[src/rtl/dfg_pkg.sv]
// Shared types and the double-Feynman gate function used by the arbiter and its datapath.
package dfg_pkg;

  typedef logic [2:0] dfg_vec_t;

  typedef enum logic [1:0] {
    IDLE  = 2'd0,
    EVAL  = 2'd1,
    CHECK = 2'd2,
    RESP  = 2'd3
  } dfg_state_e;

  // {a,b,c} -> {a, a^b, a^c}; applying it twice returns the original vector.
  function automatic dfg_vec_t dfg_eval(input dfg_vec_t v);
    return {v[2], v[2] ^ v[1], v[2] ^ v[0]};
  endfunction

endpackage

[src/rtl/dfg_share_arbiter_if.sv]
// Requester and response handshake bundle of the shared double-Feynman gate unit.
interface dfg_share_arbiter_if
  import dfg_pkg::*;
#(
  parameter int NREQ = 4,
  parameter int IDW  = $clog2(NREQ)
);

  logic [NREQ-1:0]   req_valid;
  logic [3*NREQ-1:0] req_abc;
  logic [NREQ-1:0]   req_ready;
  logic              rsp_valid;
  logic              rsp_ready;
  dfg_vec_t          rsp_pqr;
  logic [IDW-1:0]    rsp_id;
  logic              rsp_err;

  // Clients and the consumer sit on the master side; the arbiter is the slave.
  modport master (
    output req_valid, req_abc, rsp_ready,
    input  req_ready, rsp_valid, rsp_pqr, rsp_id, rsp_err
  );

  modport slave (
    input  req_valid, req_abc, rsp_ready,
    output req_ready, rsp_valid, rsp_pqr, rsp_id, rsp_err
  );

endinterface

[src/rtl/dfg_core.sv]
// Combinational double-Feynman gate; one instance serves both the forward and inverse pass.
module dfg_core
  import dfg_pkg::*;
(
  input  dfg_vec_t din,
  output dfg_vec_t dout
);

  assign dout = dfg_eval(din);

endmodule

[src/rtl/dfg_share_arbiter.sv]
// Round-robin sharing of one double-Feynman gate among NREQ requesters, with an
// inverse self-check pass and saturating op/error counters.
module dfg_share_arbiter
  import dfg_pkg::*;
#(
  parameter int NREQ = 4,
  parameter int IDW  = $clog2(NREQ),
  parameter int CW   = 8
) (
  input  logic                clk,
  input  logic                rst_n,
  dfg_share_arbiter_if.slave  bus,
  input  logic                fault_inj,
  output logic [CW-1:0]       op_count,
  output logic [CW-1:0]       err_count
);

  localparam logic [CW-1:0]  CNT_MAX = '1;
  localparam logic [IDW-1:0] LAST_ID = IDW'(NREQ - 1);

  dfg_state_e      state;
  logic [IDW-1:0]  rr_ptr;
  logic [IDW-1:0]  id_reg;
  logic [IDW-1:0]  winner;
  logic [IDW-1:0]  cand;
  logic            found;
  logic            rsp_valid_q;
  logic            err_reg;
  logic [NREQ-1:0] grant;
  int              scan_sum;
  dfg_vec_t        abc_reg;
  dfg_vec_t        pqr_reg;
  dfg_vec_t        sel_abc;
  dfg_vec_t        core_in;
  dfg_vec_t        core_out;
  dfg_vec_t        chk;

  // Scan requesters starting at the round-robin pointer; grant only while IDLE.
  always_comb begin
    // NOTE: every variable gets a default before any conditional write so no latch is inferred.
    grant    = '0;
    winner   = '0;
    found    = 1'b0;
    cand     = '0;
    scan_sum = 0;
    if (state == IDLE) begin
      for (int k = 0; k < NREQ; k++) begin
        scan_sum = int'(rr_ptr) + k;
        if (scan_sum >= NREQ) scan_sum = scan_sum - NREQ;
        cand = IDW'(scan_sum);
        if (!found && bus.req_valid[cand]) begin
          found       = 1'b1;
          winner      = cand;
          grant[cand] = 1'b1;
        end
      end
    end
  end

  always_comb begin
    sel_abc = '0;
    for (int i = 0; i < NREQ; i++) begin
      if (grant[i]) sel_abc = bus.req_abc[3*i +: 3];
    end
  end

  // Forward pass evaluates the latched vector; inverse pass re-evaluates the result.
  assign core_in = (state == CHECK) ? pqr_reg : abc_reg;

  dfg_core u_core (
    .din  (core_in),
    .dout (core_out)
  );

  assign chk = core_out ^ {1'b0, fault_inj, 1'b0};

  assign bus.req_ready = grant;
  assign bus.rsp_valid = rsp_valid_q;
  assign bus.rsp_pqr   = pqr_reg;
  assign bus.rsp_id    = id_reg;
  assign bus.rsp_err   = err_reg;

  // NOTE: state uses non-blocking assignments so every register samples pre-edge values.
  always_ff @(posedge clk or negedge rst_n) begin
    if (!rst_n) begin
      // NOTE: datapath registers are reset too because they drive visible response outputs.
      state       <= IDLE;
      rr_ptr      <= '0;
      abc_reg     <= '0;
      id_reg      <= '0;
      pqr_reg     <= '0;
      err_reg     <= 1'b0;
      rsp_valid_q <= 1'b0;
      op_count    <= '0;
      err_count   <= '0;
    end else begin
      case (state)
        IDLE: begin
          if (found) begin
            abc_reg <= sel_abc;
            id_reg  <= winner;
            rr_ptr  <= (winner == LAST_ID) ? '0 : winner + 1'b1;
            state   <= EVAL;
          end
        end
        EVAL: begin
          pqr_reg <= core_out;
          state   <= CHECK;
        end
        CHECK: begin
          err_reg     <= (chk != abc_reg);
          rsp_valid_q <= 1'b1;
          state       <= RESP;
        end
        RESP: begin
          if (bus.rsp_ready) begin
            rsp_valid_q <= 1'b0;
            state       <= IDLE;
            if (op_count != CNT_MAX) op_count <= op_count + 1'b1;
            if (err_reg && err_count != CNT_MAX) err_count <= err_count + 1'b1;
          end
        end
        default: state <= IDLE;
      endcase
    end
  end

endmodule

[src/flat_wrapper.sv]
// flat-port wrapper written by rule: the top's interface ports become plain ports
module dfg_share_arbiter_flat import dfg_pkg::*;
#(
  parameter int NREQ = 4,
  parameter int IDW  = $clog2(NREQ),
  parameter int CW   = 8
)
  (clk, rst_n, fault_inj, op_count, err_count, bus_req_valid, bus_req_abc, bus_rsp_ready, bus_req_ready, bus_rsp_valid, bus_rsp_pqr, bus_rsp_id, bus_rsp_err);
  dfg_share_arbiter_if #(.NREQ(NREQ), .IDW(IDW)) bus_i ();
  input  logic clk;
  input  logic rst_n;
  input  logic fault_inj;
  output logic [CW-1:0] op_count;
  output logic [CW-1:0] err_count;
  input wire logic [$bits(bus_i.req_valid)-1:0] bus_req_valid;
  input wire logic [$bits(bus_i.req_abc)-1:0] bus_req_abc;
  input wire logic [$bits(bus_i.rsp_ready)-1:0] bus_rsp_ready;
  output wire logic [$bits(bus_i.req_ready)-1:0] bus_req_ready;
  output wire logic [$bits(bus_i.rsp_valid)-1:0] bus_rsp_valid;
  output wire logic [$bits(bus_i.rsp_pqr)-1:0] bus_rsp_pqr;
  output wire logic [$bits(bus_i.rsp_id)-1:0] bus_rsp_id;
  output wire logic [$bits(bus_i.rsp_err)-1:0] bus_rsp_err;
  assign bus_i.req_valid = bus_req_valid;
  assign bus_i.req_abc = bus_req_abc;
  assign bus_i.rsp_ready = bus_rsp_ready;
  assign bus_req_ready = bus_i.req_ready;
  assign bus_rsp_valid = bus_i.rsp_valid;
  assign bus_rsp_pqr = bus_i.rsp_pqr;
  assign bus_rsp_id = bus_i.rsp_id;
  assign bus_rsp_err = bus_i.rsp_err;
  dfg_share_arbiter #(.NREQ(NREQ), .IDW(IDW), .CW(CW)) u_core (.clk(clk), .rst_n(rst_n), .bus(bus_i), .fault_inj(fault_inj), .op_count(op_count), .err_count(err_count));
endmodule
[config.mk]
export PLATFORM = asap7
export DESIGN_NAME = dfg_share_arbiter_flat
export DESIGN_NICKNAME = d
export VERILOG_FILES = /design/src/rtl/dfg_pkg.sv /design/src/rtl/dfg_share_arbiter_if.sv /design/src/rtl/dfg_core.sv /design/src/rtl/dfg_share_arbiter.sv /design/src/flat_wrapper.sv
export SDC_FILE = /design/constraint.sdc
export NUM_CORES = 1
export LEC_CHECK = 0
export BUFFER_PORTS_ARGS = -buffer_cell BUFx4_ASAP7_75t_R
export CORE_UTILIZATION = 45
export CORNER = TC
export CTS_BUF_LIST = BUFx4_ASAP7_75t_R
export DETAILED_ROUTE_END_ITERATION = 10
export PLACE_DENSITY = 0.67
export SETUP_SLACK_MARGIN = 15.0
export SLEW_MARGIN = 25
export SYNTH_ARGS = -nofsm -noshare
export SYNTH_HDL_FRONTEND = slang
export SYNTH_HIERARCHICAL = 1
export SYNTH_MINIMUM_KEEP_SIZE = 0
export SYNTH_SLANG_ARGS = --single-unit
[constraint.sdc]
# times in ps, capacitances in fF
create_clock -name clk -period 350 [get_ports clk]
set_input_delay 0 -clock clk [delete_from_list [all_inputs] [get_ports clk]]
set_output_delay 0 -clock clk [all_outputs]
set_load 2 [all_outputs]
==> flow_summary_export.csv, run 1 <==
group,metric,value,unit
outcome,status,"finished, final reports clean",
placement,dpl.hpwl,380.9,um
floorplan,initial_core_util,46.30,%
cells_and_area,num_antenna_cells,0,
cts,clkTransAtPathRegs,21,ps
power_and_ir_drop,switchingPower,259.7,uW
placement,place_ws,31.93,ps
worst_setup_path,path_cells,"INVx1 -> OR3x1 -> OA21x2 -> XOR2x1 -> XOR2x2 -> XNOR2x2 -> OR4x1 -> OA21x2",
timing,rsz0062_at_grt,"false",
timing,clock_skew,2.670,ps
worst_setup_path,worstSetupPathType,"register to register",
cells_and_area,fillerInstances,349,
route,drcViolationCount,0,
synth,yosysTopAreaCell,"DFFASRHQNx1",
cells_and_area,syn2layout_area_growth,32.92,%
synth,synth.area.top_cells,"DFFASRHQNx1 42%, INVx1 5.5%, XNOR2x2 5.4%, OA21x2 4.2%, AND2x2 3.9%",
worst_setup_path,crit_buf_inv,1,
floorplan,num_rows,28,
synth,ys_types,31,
worst_setup_path,cp.arrival,370,ps
route,drtPass1Iterations,4,
worst_setup_path,worstSetupStartpointType,"register",
floorplan,dieWidth,9.723,um
floorplan,core_area,57.97,um^2
synth,yosysSeqAreaShare,42.37,%
synth,async_flop_share,100.0,%
timing,post-route-min-period,319.6,ps
cells_and_area,utilization,61.54,%
power_and_ir_drop,p_comb_share,57.4,%
synth,yosysTopAreaCellShare,42.37,%
cts,cts_tree,"done",
synth,syn_area_per_cell,0.1398,um^2
synth,synth_common_cells,"34 x INVx1, 30 x DFFASRHQNx1, 12 x AND2x2",
cells_and_area,reg.largest.list,"u_core/err_count: 8 flops, u_core/op_count: 8 flops",
cells_and_area,drive_gt1_share,39.22,%
power_and_ir_drop,power_density,19190,nW/um^2
route,ant_nets,0,
timing,finalSetupViolCount,0,
power_and_ir_drop,p_total,684.6,uW
route,wirelength,494,um
power_and_ir_drop,internal-power,424.9,uW
synth,syn-instance-count,192,
route,drt_iter0_drc,26,
route,wire_per_inst,1.457,um
timing,finalCritPeriodShare,91.31,%
floorplan,io_pins,47,
placement,place_congestion,0.5417,
cts,numCtsBuffers,5,
worst_setup_path,worstRegToRegCells,8,
worst_setup_path,cp-end-kind,"register",
route,drt-vias-per-instance,5.971,
worst_setup_path,cp_max_fo,7,
route,via_count,2024,
placement,port_buffers,46,
flow_run,drv_cap,0,
synth,ys.flop_type,"DFFASRHQNx1",
cells_and_area,final_net_count,302,
synth,yosysWarnings,34,
worst_setup_path,cpMostUsedCell,"OA21x2",
power_and_ir_drop,swShare,37.93,%
cts,clkSinkCount,30,
floorplan,die-area,94.54,um^2
global_routing,grt_pass1_vias,1926,
timing,tightest_slew,131.7,ps
global_routing,grt_overflow,0,
worst_setup_path,regToRegSetupSlack,30,ps
worst_setup_path,reg2reg_from,"u_core/state[0]",
power_and_ir_drop,clockPowerShare,9.7,%
power_and_ir_drop,p_seq_share,32.9,%
timing,slew_violations,0,
global_routing,grt_usage,6.679,%
placement,post_dp_cell_area,34.13,um^2
worst_setup_path,r2r-end,"u_core/bus.rsp_err",
synth,netlist_area,26.84,um^2
cts,cts_buffer_depth,2,
worst_hold_path,hp-class,"input pin to async pin",
cells_and_area,final_area,35.68,um^2
timing,worst_slack,30.41,ps
cts,clockRootBuffer,"BUFx4",
worst_setup_path,cp.required,400,ps
timing,slew_headroom,58.85,%
timing,finalSetupTns,0,ps
power_and_ir_drop,ir_drop,3.823,mV
global_routing,grt_pass1_wl,824,um
worst_setup_path,cp_slowest_cell,"DFFASRHQNx1",
synth,synth.most_common_cell,"INVx1",
cts,clock_latency,54,ps
cts,ctsResizeCount,0,
power_and_ir_drop,cellLeakagePower,25.19,nW
floorplan,fp.dieH,9.723,um
timing,timing.fmax,3129,MHz
cts,cts.htree.levels,2,
timing,hold_viol_final,0,
global_routing,grt_max_degree,31,
synth,ys_seq_elements,30,
worst_setup_path,crit_family,"XOR/XNOR gates",
worst_setup_path,cpPeakStageDelay,80,ps
## logic make-up (layout without fill, tap and decap cells)
| family | Yosys count | after routing | share of synthesized area (%) |
|---|---|---|---|
| compound gates | 46 | 46 | 20.26 |
| other cells | 1 | 30 | 0.1630 |
| flops | 30 | 30 | 42.37 |
| xor+xnor | 14 | 14 | 8.582 |
| buf+inv | 39 | 101 | 7.333 |
| simple gates | 62 | 62 | 21.29 |
## per-layer routing
metal / up-vias / GRT usage (%) / wire length (um)
M1: 787 / - / -
M2: 1101 / 14.39 / 198
M3: 103 / 12.14 / 225
M4: 33 / 2.531 / 38
M5: 0 / 3.914 / 32
M6: 0 / 0 / 0
M7: - / 0 / 0
## worst register-to-register path, stage delays in order (launching register included)
cell and delay [ps]:
DFFASRHQNx1 80, INVx1 23, OR3x1 32, OA21x2 26
XOR2x1 30, XOR2x2 35, XNOR2x2 34, OR4x1 37
OA21x2 19
## repair_timing
action / CTS / global route
hold buffers: 8 / 1
endpoints found under the hold margin: 33 / 1
setup buffers: 0 / 2
endpoints found under the setup margin: 0 / 2
## power groups by stage
stage	Sequential, mW	Clock, mW	Combinational [mW]
2_1_floorplan	0.221	0	0.300
3_3_place_gp	0.229	0	0.380
3_5_place_dp	0.230	0	0.381
4_1_cts	0.227	0.0680	0.389
5_1_grt	0.229	0.0709	0.411
6_report	0.225	0.0666	0.393
## cell type report
type	count	area, um^2	share of cell area [%]
multi-input cells	122	13.46	37.72
flip-flops and latches	30	11.37	31.88
repair buffers	59	5.701	15.98
well taps	56	1.633	4.577
inverters	34	1.487	4.168
tie cells	30	1.312	3.678
clock buffers	5	0.5103	1.430
clock inverters	3	0.2041	0.5721
## worst max path at each step
stage                      from                  to  slack (ps)  cells after the start
2_1_floorplan   u_core/state[1]  u_core/bus.rsp_err          39                      9
3_3_place_gp    u_core/state[0]  u_core/bus.rsp_err          36                      8
3_5_place_dp    u_core/state[0]  u_core/bus.rsp_err          32                      8
4_1_cts        u_core/rr_ptr[1]    bus_req_ready[2]          15                      5
5_1_grt        u_core/rr_ptr[1]    bus_req_ready[2]          19                      5
6_report        u_core/state[0]  u_core/bus.rsp_err          30                      8
## through the flow
stage          hold WS [ps]  cells
2_1_floorplan        -21.16    221
3_3_place_gp          17.26    320
3_5_place_dp          17.36    320
4_1_cts               1.385    336
5_1_grt              0.3772    339
6_report             0.4673    339
## cell usage in the layout, fill, tap and decap left out
| cell type | n |
|---|---|
| BUFx4 | 51 |
| INVx1 | 34 |
| DFFASRHQNx1 | 30 |
| TIEHIx1 | 30 |
| AND2x2 | 12 |
| AO21x1 | 11 |
| OA21x2 | 11 |
| OR3x1 | 11 |
| BUFx2 | 9 |
| NAND2x1 | 9 |
| NOR2x1 | 9 |
| OR4x1 | 9 |
| XNOR2x2 | 9 |
| OAI21x1 | 7 |
| AND3x1 | 6 |
| AO32x1 | 5 |
| OA31x2 | 4 |
| BUFx3 | 4 |
| OR2x2 | 3 |
| INVx2 | 2 |
| OA211x2 | 2 |
| AOI21x1 | 2 |
| XNOR2x1 | 2 |
| XOR2x1 | 2 |
| INVx4 | 1 |
| AO221x1 | 1 |
| AOI211x1 | 1 |
| OAI22x1 | 1 |
| NAND2x2 | 1 |
| OR5x1 | 1 |
| OA22x2 | 1 |
| XOR2x2 | 1 |
| NOR3x1 | 1 |
Note: power is estimated with default switching activity, not from simulation.
==> run 2, diff against run 1 <==
Settings changed: REMOVE_ABC_BUFFERS set to 1.
==> flow_summary_export.csv, run 2 (synthesized netlist as in run 1, its figures left out) <==
group,metric,value,unit
worst_setup_path,cp_slowest_cell,"DFFASRHQNx1",
timing,finalCritPeriodShare,91.13,%
global_routing,grt_pass1_wl,825,um
power_and_ir_drop,power_density,19170,nW/um^2
floorplan,fp.dieH,9.723,um
timing,post-route-min-period,319.0,ps
cells_and_area,final_area,35.37,um^2
route,via_count,2003,
worst_setup_path,cp.required,350,ps
cells_and_area,layout_commonest_cell,"BUFx4",
cts,cts_tree,"done",
flow_run,drv_cap,0,
placement,place_ws,45.00,ps
cells_and_area,syn2layout_area_growth,31.78,%
placement,post_dp_cell_area,34.13,um^2
floorplan,dieWidth,9.723,um
cells_and_area,layout_common_cells,"51 x BUFx4, 34 x INVx1, 30 x DFFASRHQNx1, 30 x TIEHIx1, 12 x AND2x2",
global_routing,grt_max_degree,31,
cts,clock_latency,55,ps
timing,finalSetupTns,0,ps
power_and_ir_drop,p_total,678.0,uW
cells_and_area,final_net_count,298,
timing,tightest_slew,130.7,ps
cts,cts.htree.levels,2,
cts,clkTransAtPathRegs,21,ps
outcome,violations,"negative hold slack",
global_routing,grt_pass1_vias,1921,
placement,place_congestion,0.5467,
floorplan,io_pins,47,
floorplan,core_area,57.97,um^2
placement,dpl.hpwl,397.3,um
timing,hold_slack,-0.2950,ps
worst_setup_path,cp_max_fo,10,
worst_setup_path,cp.arrival,319,ps
placement,place_inst,320,
global_routing,grt_usage,6.665,%
floorplan,initial_core_util,46.30,%
cts,cts_setup_buffers,0,
route,drt_iter0_drc,24,
worst_setup_path,path_cells,"INVx1 -> AO21x1 -> AO221x2 -> AND2x2 -> BUFx4",
floorplan,die-area,94.54,um^2
route,drtPass1Iterations,2,
timing,clock_skew,3.929,ps
worst_setup_path,worstRegToRegCells,8,
worst_setup_path,worstSetupPathType,"register to primary output",
worst_setup_path,cpPeakStageDelay,82,ps
cells_and_area,instances_no_fill,335,
cts,numCtsBuffers,5,
cells_and_area,drive_gt1_share,38.71,%
worst_setup_path,regToRegSetupSlack,44,ps
placement,port_buffers,46,
timing,rsz0062_at_grt,"false",
cells_and_area,num_antenna_cells,0,
worst_hold_path,hp-class,"input pin to async pin",
route,wirelength,501,um
cts,cts_buffer_depth,2,
floorplan,num_rows,28,
route,drt-vias-per-instance,5.979,
timing,slew_violations,0,
timing,timing.fmax,3135,MHz
cells_and_area,reg.largest.list,"u_core/err_count: 8 flops, u_core/op_count: 8 flops",
worst_setup_path,cp-end-kind,"primary output",
route,drcViolationCount,0,
timing,slew_headroom,59.15,%
cts,clockRootBuffer,"BUFx4",
route,wire_per_inst,1.496,um
cells_and_area,fillerInstances,351,
power_and_ir_drop,cellLeakagePower,24.88,nW
power_and_ir_drop,ir_drop,3.623,mV
cells_and_area,utilization,61.02,%
timing,hold_viol_final,2,
cts,clkSinkCount,30,
timing,worst_slack,31.03,ps
global_routing,grt_overflow,0,
worst_setup_path,worstSetupStartpointType,"register",
route,ant_nets,0,
outcome,status,"complete, but fails checks",
timing,finalSetupViolCount,0,
-- run 2: cell types whose count changed in the layout (fill, tap and decap cells not counted), sizes merged --
cell / change
BUF: -4
-- run 2: timing repair --
item / in CTS / in global routing
endpoints found under the hold margin: 33 / 0
endpoints found under the setup margin: 1 / 0
hold buffers: 7 / 0
gates resized for setup: 1 / 0
-- run 2: routing by layer --
metal  vias up  routed length [um]  global-route usage, %
M7           -                   0                      0
M6           0                   0                      0
M5           0                  36                  3.430
M4          35                  42                  2.699
M3         116                 231                  12.17
M2        1076                 190                  14.56
M1         776                   -                      -
-- run 2: area by class of cell --
class                           instances  area, um^2  area share, %
Clock buffer                            5      0.5103          1.443
Sequential cell                        30       11.37          32.15
Tap cell                               56       1.633          4.617
Timing Repair Buffer                   55       5.380          15.21
Clock inverter                          3      0.2041         0.5771
Inverter                               34       1.487          4.204
Tie cell                               30       1.312          3.710
Multi-Input combinational cell        122       13.47          38.09
-- run 2: worst paths after layout --
path / end / from
max: bus_req_ready[2] / u_core/rr_ptr[1]
min: u_core/op_count[6] / rst_n
max reg2reg: u_core/bus.rsp_err / u_core/state[1]
min reg2reg: u_core/op_count[7] / u_core/op_count[7]
max in group asynchronous: u_core/abc_reg[1] / rst_n
min in group clk: u_core/abc_reg[0] / bus_req_abc[0]
-- run 2: worst max-delay path, delay by kind of cell, from the launching register on --
| family | cells | cell delay, ps |
|---|---|---|
| DFF | 1 | 82 |
| buffers and inverters | 2 | 64 |
| AOI/OAI and AO/OA | 2 | 84 |
| and+or+nand+nor | 1 | 34 |
-- run 2: report_power, final --
| group | internal [mW] | switching (mW) |
|---|---|---|
| Combinational | 0.218 | 0.168 |
| Clock | 0.0286 | 0.0376 |
| Sequential | 0.173 | 0.0529 |
==> run 3, diff against run 2 <==
--- a/config.mk
+++ b/config.mk
@@ -6,10 +6,10 @@
 export NUM_CORES = 1
 export LEC_CHECK = 0
-export BUFFER_PORTS_ARGS = -buffer_cell BUFx4_ASAP7_75t_R
 export CORE_UTILIZATION = 45
 export CORNER = TC
 export CTS_BUF_LIST = BUFx4_ASAP7_75t_R
 export DETAILED_ROUTE_END_ITERATION = 10
-export PLACE_DENSITY = 0.67
+export DONT_BUFFER_PORTS = 1
+export PLACE_DENSITY = 0.6
 export REMOVE_ABC_BUFFERS = 1
 export SETUP_SLACK_MARGIN = 15.0
==> constraint.sdc (replaced) <==
# times in ps, capacitances in fF
create_clock -name clk -period 350 [get_ports clk]
set_input_delay 0 -clock clk [delete_from_list [all_inputs] [get_ports clk]]
set_output_delay 0 -clock clk [all_outputs]
set_load 10 [all_outputs]
==> flow_summary_export.csv, run 3 (synthesized netlist as in run 1, its figures left out) <==
group,metric,value,unit
floorplan,dieWidth,9.723,um
worst_setup_path,cp.required,399,ps
timing,hold_viol_final,9,
cells_and_area,instances_no_fill,307,
placement,dpl.hpwl,382.6,um
placement,place_inst,278,
timing,finalCritPeriodShare,91.79,%
worst_setup_path,r2r-end,"u_core/bus.rsp_err",
worst_setup_path,worstSetupStartpointType,"register",
worst_setup_path,cp_slowest_cell,"DFFASRHQNx1",
cts,clock_latency,54,ps
floorplan,core_area,57.97,um^2
outcome,violations,"negative hold slack",
power_and_ir_drop,cellLeakagePower,20.33,nW
cells_and_area,layout_commonest_cell,"INVx1",
route,drt-vias-per-instance,6.147,
global_routing,grt_max_degree,31,
placement,port_buffers,0,
global_routing,grt_usage,6.577,%
route,drcViolationCount,0,
worst_setup_path,cpMostUsedCell,"OA21x2",
worst_setup_path,worstSetupPathType,"register to register",
cells_and_area,syn2layout_area_growth,19.44,%
floorplan,num_rows,28,
global_routing,grt_overflow,0,
route,wire_per_inst,1.642,um
cts,cts_setup_buffers,0,
floorplan,initial_core_util,46.30,%
cells_and_area,utilization,55.31,%
timing,rsz0062_at_grt,"false",
cells_and_area,area.sequential,11.37,um^2
placement,post_dp_cell_area,29.79,um^2
cts,numCtsBuffers,5,
placement,place_congestion,0.5558,
cts,cts_tree,"done",
route,drtPass1Iterations,4,
cts,clkTransAtPathRegs,20,ps
worst_hold_path,hp-class,"input pin to async pin",
cells_and_area,final_area,32.06,um^2
cts,clockRootBuffer,"BUFx4",
cts,clkSinkCount,30,
cells_and_area,reg.largest.list,"u_core/err_count: 8 flops, u_core/op_count: 8 flops",
timing,finalSetupViolCount,0,
floorplan,fp.dieH,9.723,um
worst_setup_path,cp.arrival,371,ps
timing,post-route-min-period,321.3,ps
cts,cts.htree.levels,2,
cells_and_area,layout_common_cells,"34 x INVx1, 30 x DFFASRHQNx1, 30 x TIEHIx1",
route,via_count,1887,
route,drt_iter0_drc,40,
worst_setup_path,cp-end-kind,"register",
route,wirelength,504,um
worst_setup_path,worstRegToRegCells,8,
floorplan,die-area,94.54,um^2
cells_and_area,drive_gt1_share,31.87,%
timing,tightest_slew,135.1,ps
cts,cts_buffer_depth,2,
timing,slew_violations,0,
cells_and_area,final_net_count,270,
worst_setup_path,path_cells,"INVx1 -> OR3x1 -> OA21x2 -> XOR2x1 -> XOR2x2 -> XNOR2x2 -> OR4x1 -> OA21x2",
route,ant_nets,0,
floorplan,io_pins,47,
global_routing,grt_pass1_wl,810,um
worst_setup_path,reg2reg_from,"u_core/state[0]",
worst_setup_path,crit_family,"XOR/XNOR gates",
worst_setup_path,cpPeakStageDelay,81,ps
worst_setup_path,regToRegSetupSlack,29,ps
timing,finalSetupTns,0,ps
cells_and_area,multi_input_area,13.47,um^2
power_and_ir_drop,p_total,750.0,uW
worst_setup_path,crit_buf_inv,1,
flow_run,drv_cap,0,
worst_setup_path,cp_max_fo,7,
power_and_ir_drop,power_density,23390,nW/um^2
timing,timing.fmax,3113,MHz
timing,slew_headroom,57.79,%
cells_and_area,num_antenna_cells,0,
outcome,status,"complete, but fails checks",
global_routing,grt_pass1_vias,1762,
cells_and_area,fillerInstances,328,
timing,clock_skew,3.215,ps
timing,hold_slack,-4.825,ps
power_and_ir_drop,ir_drop,3.410,mV
-- run 3: cell type report --
type | instances | share of cell area [%]
clock buffers | 6 | 1.910
inverters | 34 | 4.638
flip-flops and latches | 30 | 35.47
repair buffers | 27 | 6.412
tie cells | 30 | 4.093
multi-input cells | 122 | 42.02
clock inverters | 2 | 0.3638
well taps | 56 | 5.093
-- run 3: worst reg2reg max path: stages (launching register included) --
cell and delay [ps]:
DFFASRHQNx1 81, INVx1 24, OR3x1 31, OA21x2 25, XOR2x1 30, XOR2x2 36, XNOR2x2 34, OR4x1 38
OA21x2 19
-- run 3: through the flow --
step	hold WS, ps	setup slack, ps
finish	-4.825	28.75
global route	0.09605	15.88
CTS	0.2042	28.16
detailed placement	-20.53	31.99
global placement	-20.58	36.53
floorplan	-21.16	20.10
-- run 3: worst max-delay path by stage --
stage | start | endpoint | depth (start not counted)
after floorplan | u_core/state[1] | u_core/bus.rsp_err | 9
final | u_core/state[0] | u_core/bus.rsp_err | 8
after global placement | u_core/state[0] | u_core/bus.rsp_err | 8
after global routing | u_core/rr_ptr[1] | bus_req_ready[2] | 5
after CTS | u_core/state[0] | u_core/bus.rsp_err | 8
after detailed placement | u_core/state[0] | u_core/bus.rsp_err | 8
-- run 3: repair_timing --
| item | CTS | global route |
|---|---|---|
| hold buffers | 21 | 0 |
| hold endpoints to repair | 42 | 0 |
| resized for setup | 1 | 0 |
| endpoints found under the setup margin | 2 | 0 |
-- run 3: routing by layer --
metal	wire [um]	GRT usage [%]	vias to the layer above
M1	-	-	720
M2	177	13.38	1029
M3	248	12.88	102
M4	43	2.868	36
M5	34	3.122	0
M6	0	0	0
M7	0	0	-
-- run 3: power by group --
group	leakage [nW]	internal, mW	switching [mW]	total, mW
Combinational	14.0	0.176	0.280	0.456
Sequential	5.49	0.173	0.0539	0.227
Clock	0.819	0.0322	0.0349	0.0671
Total	20.3	0.381	0.369	0.750
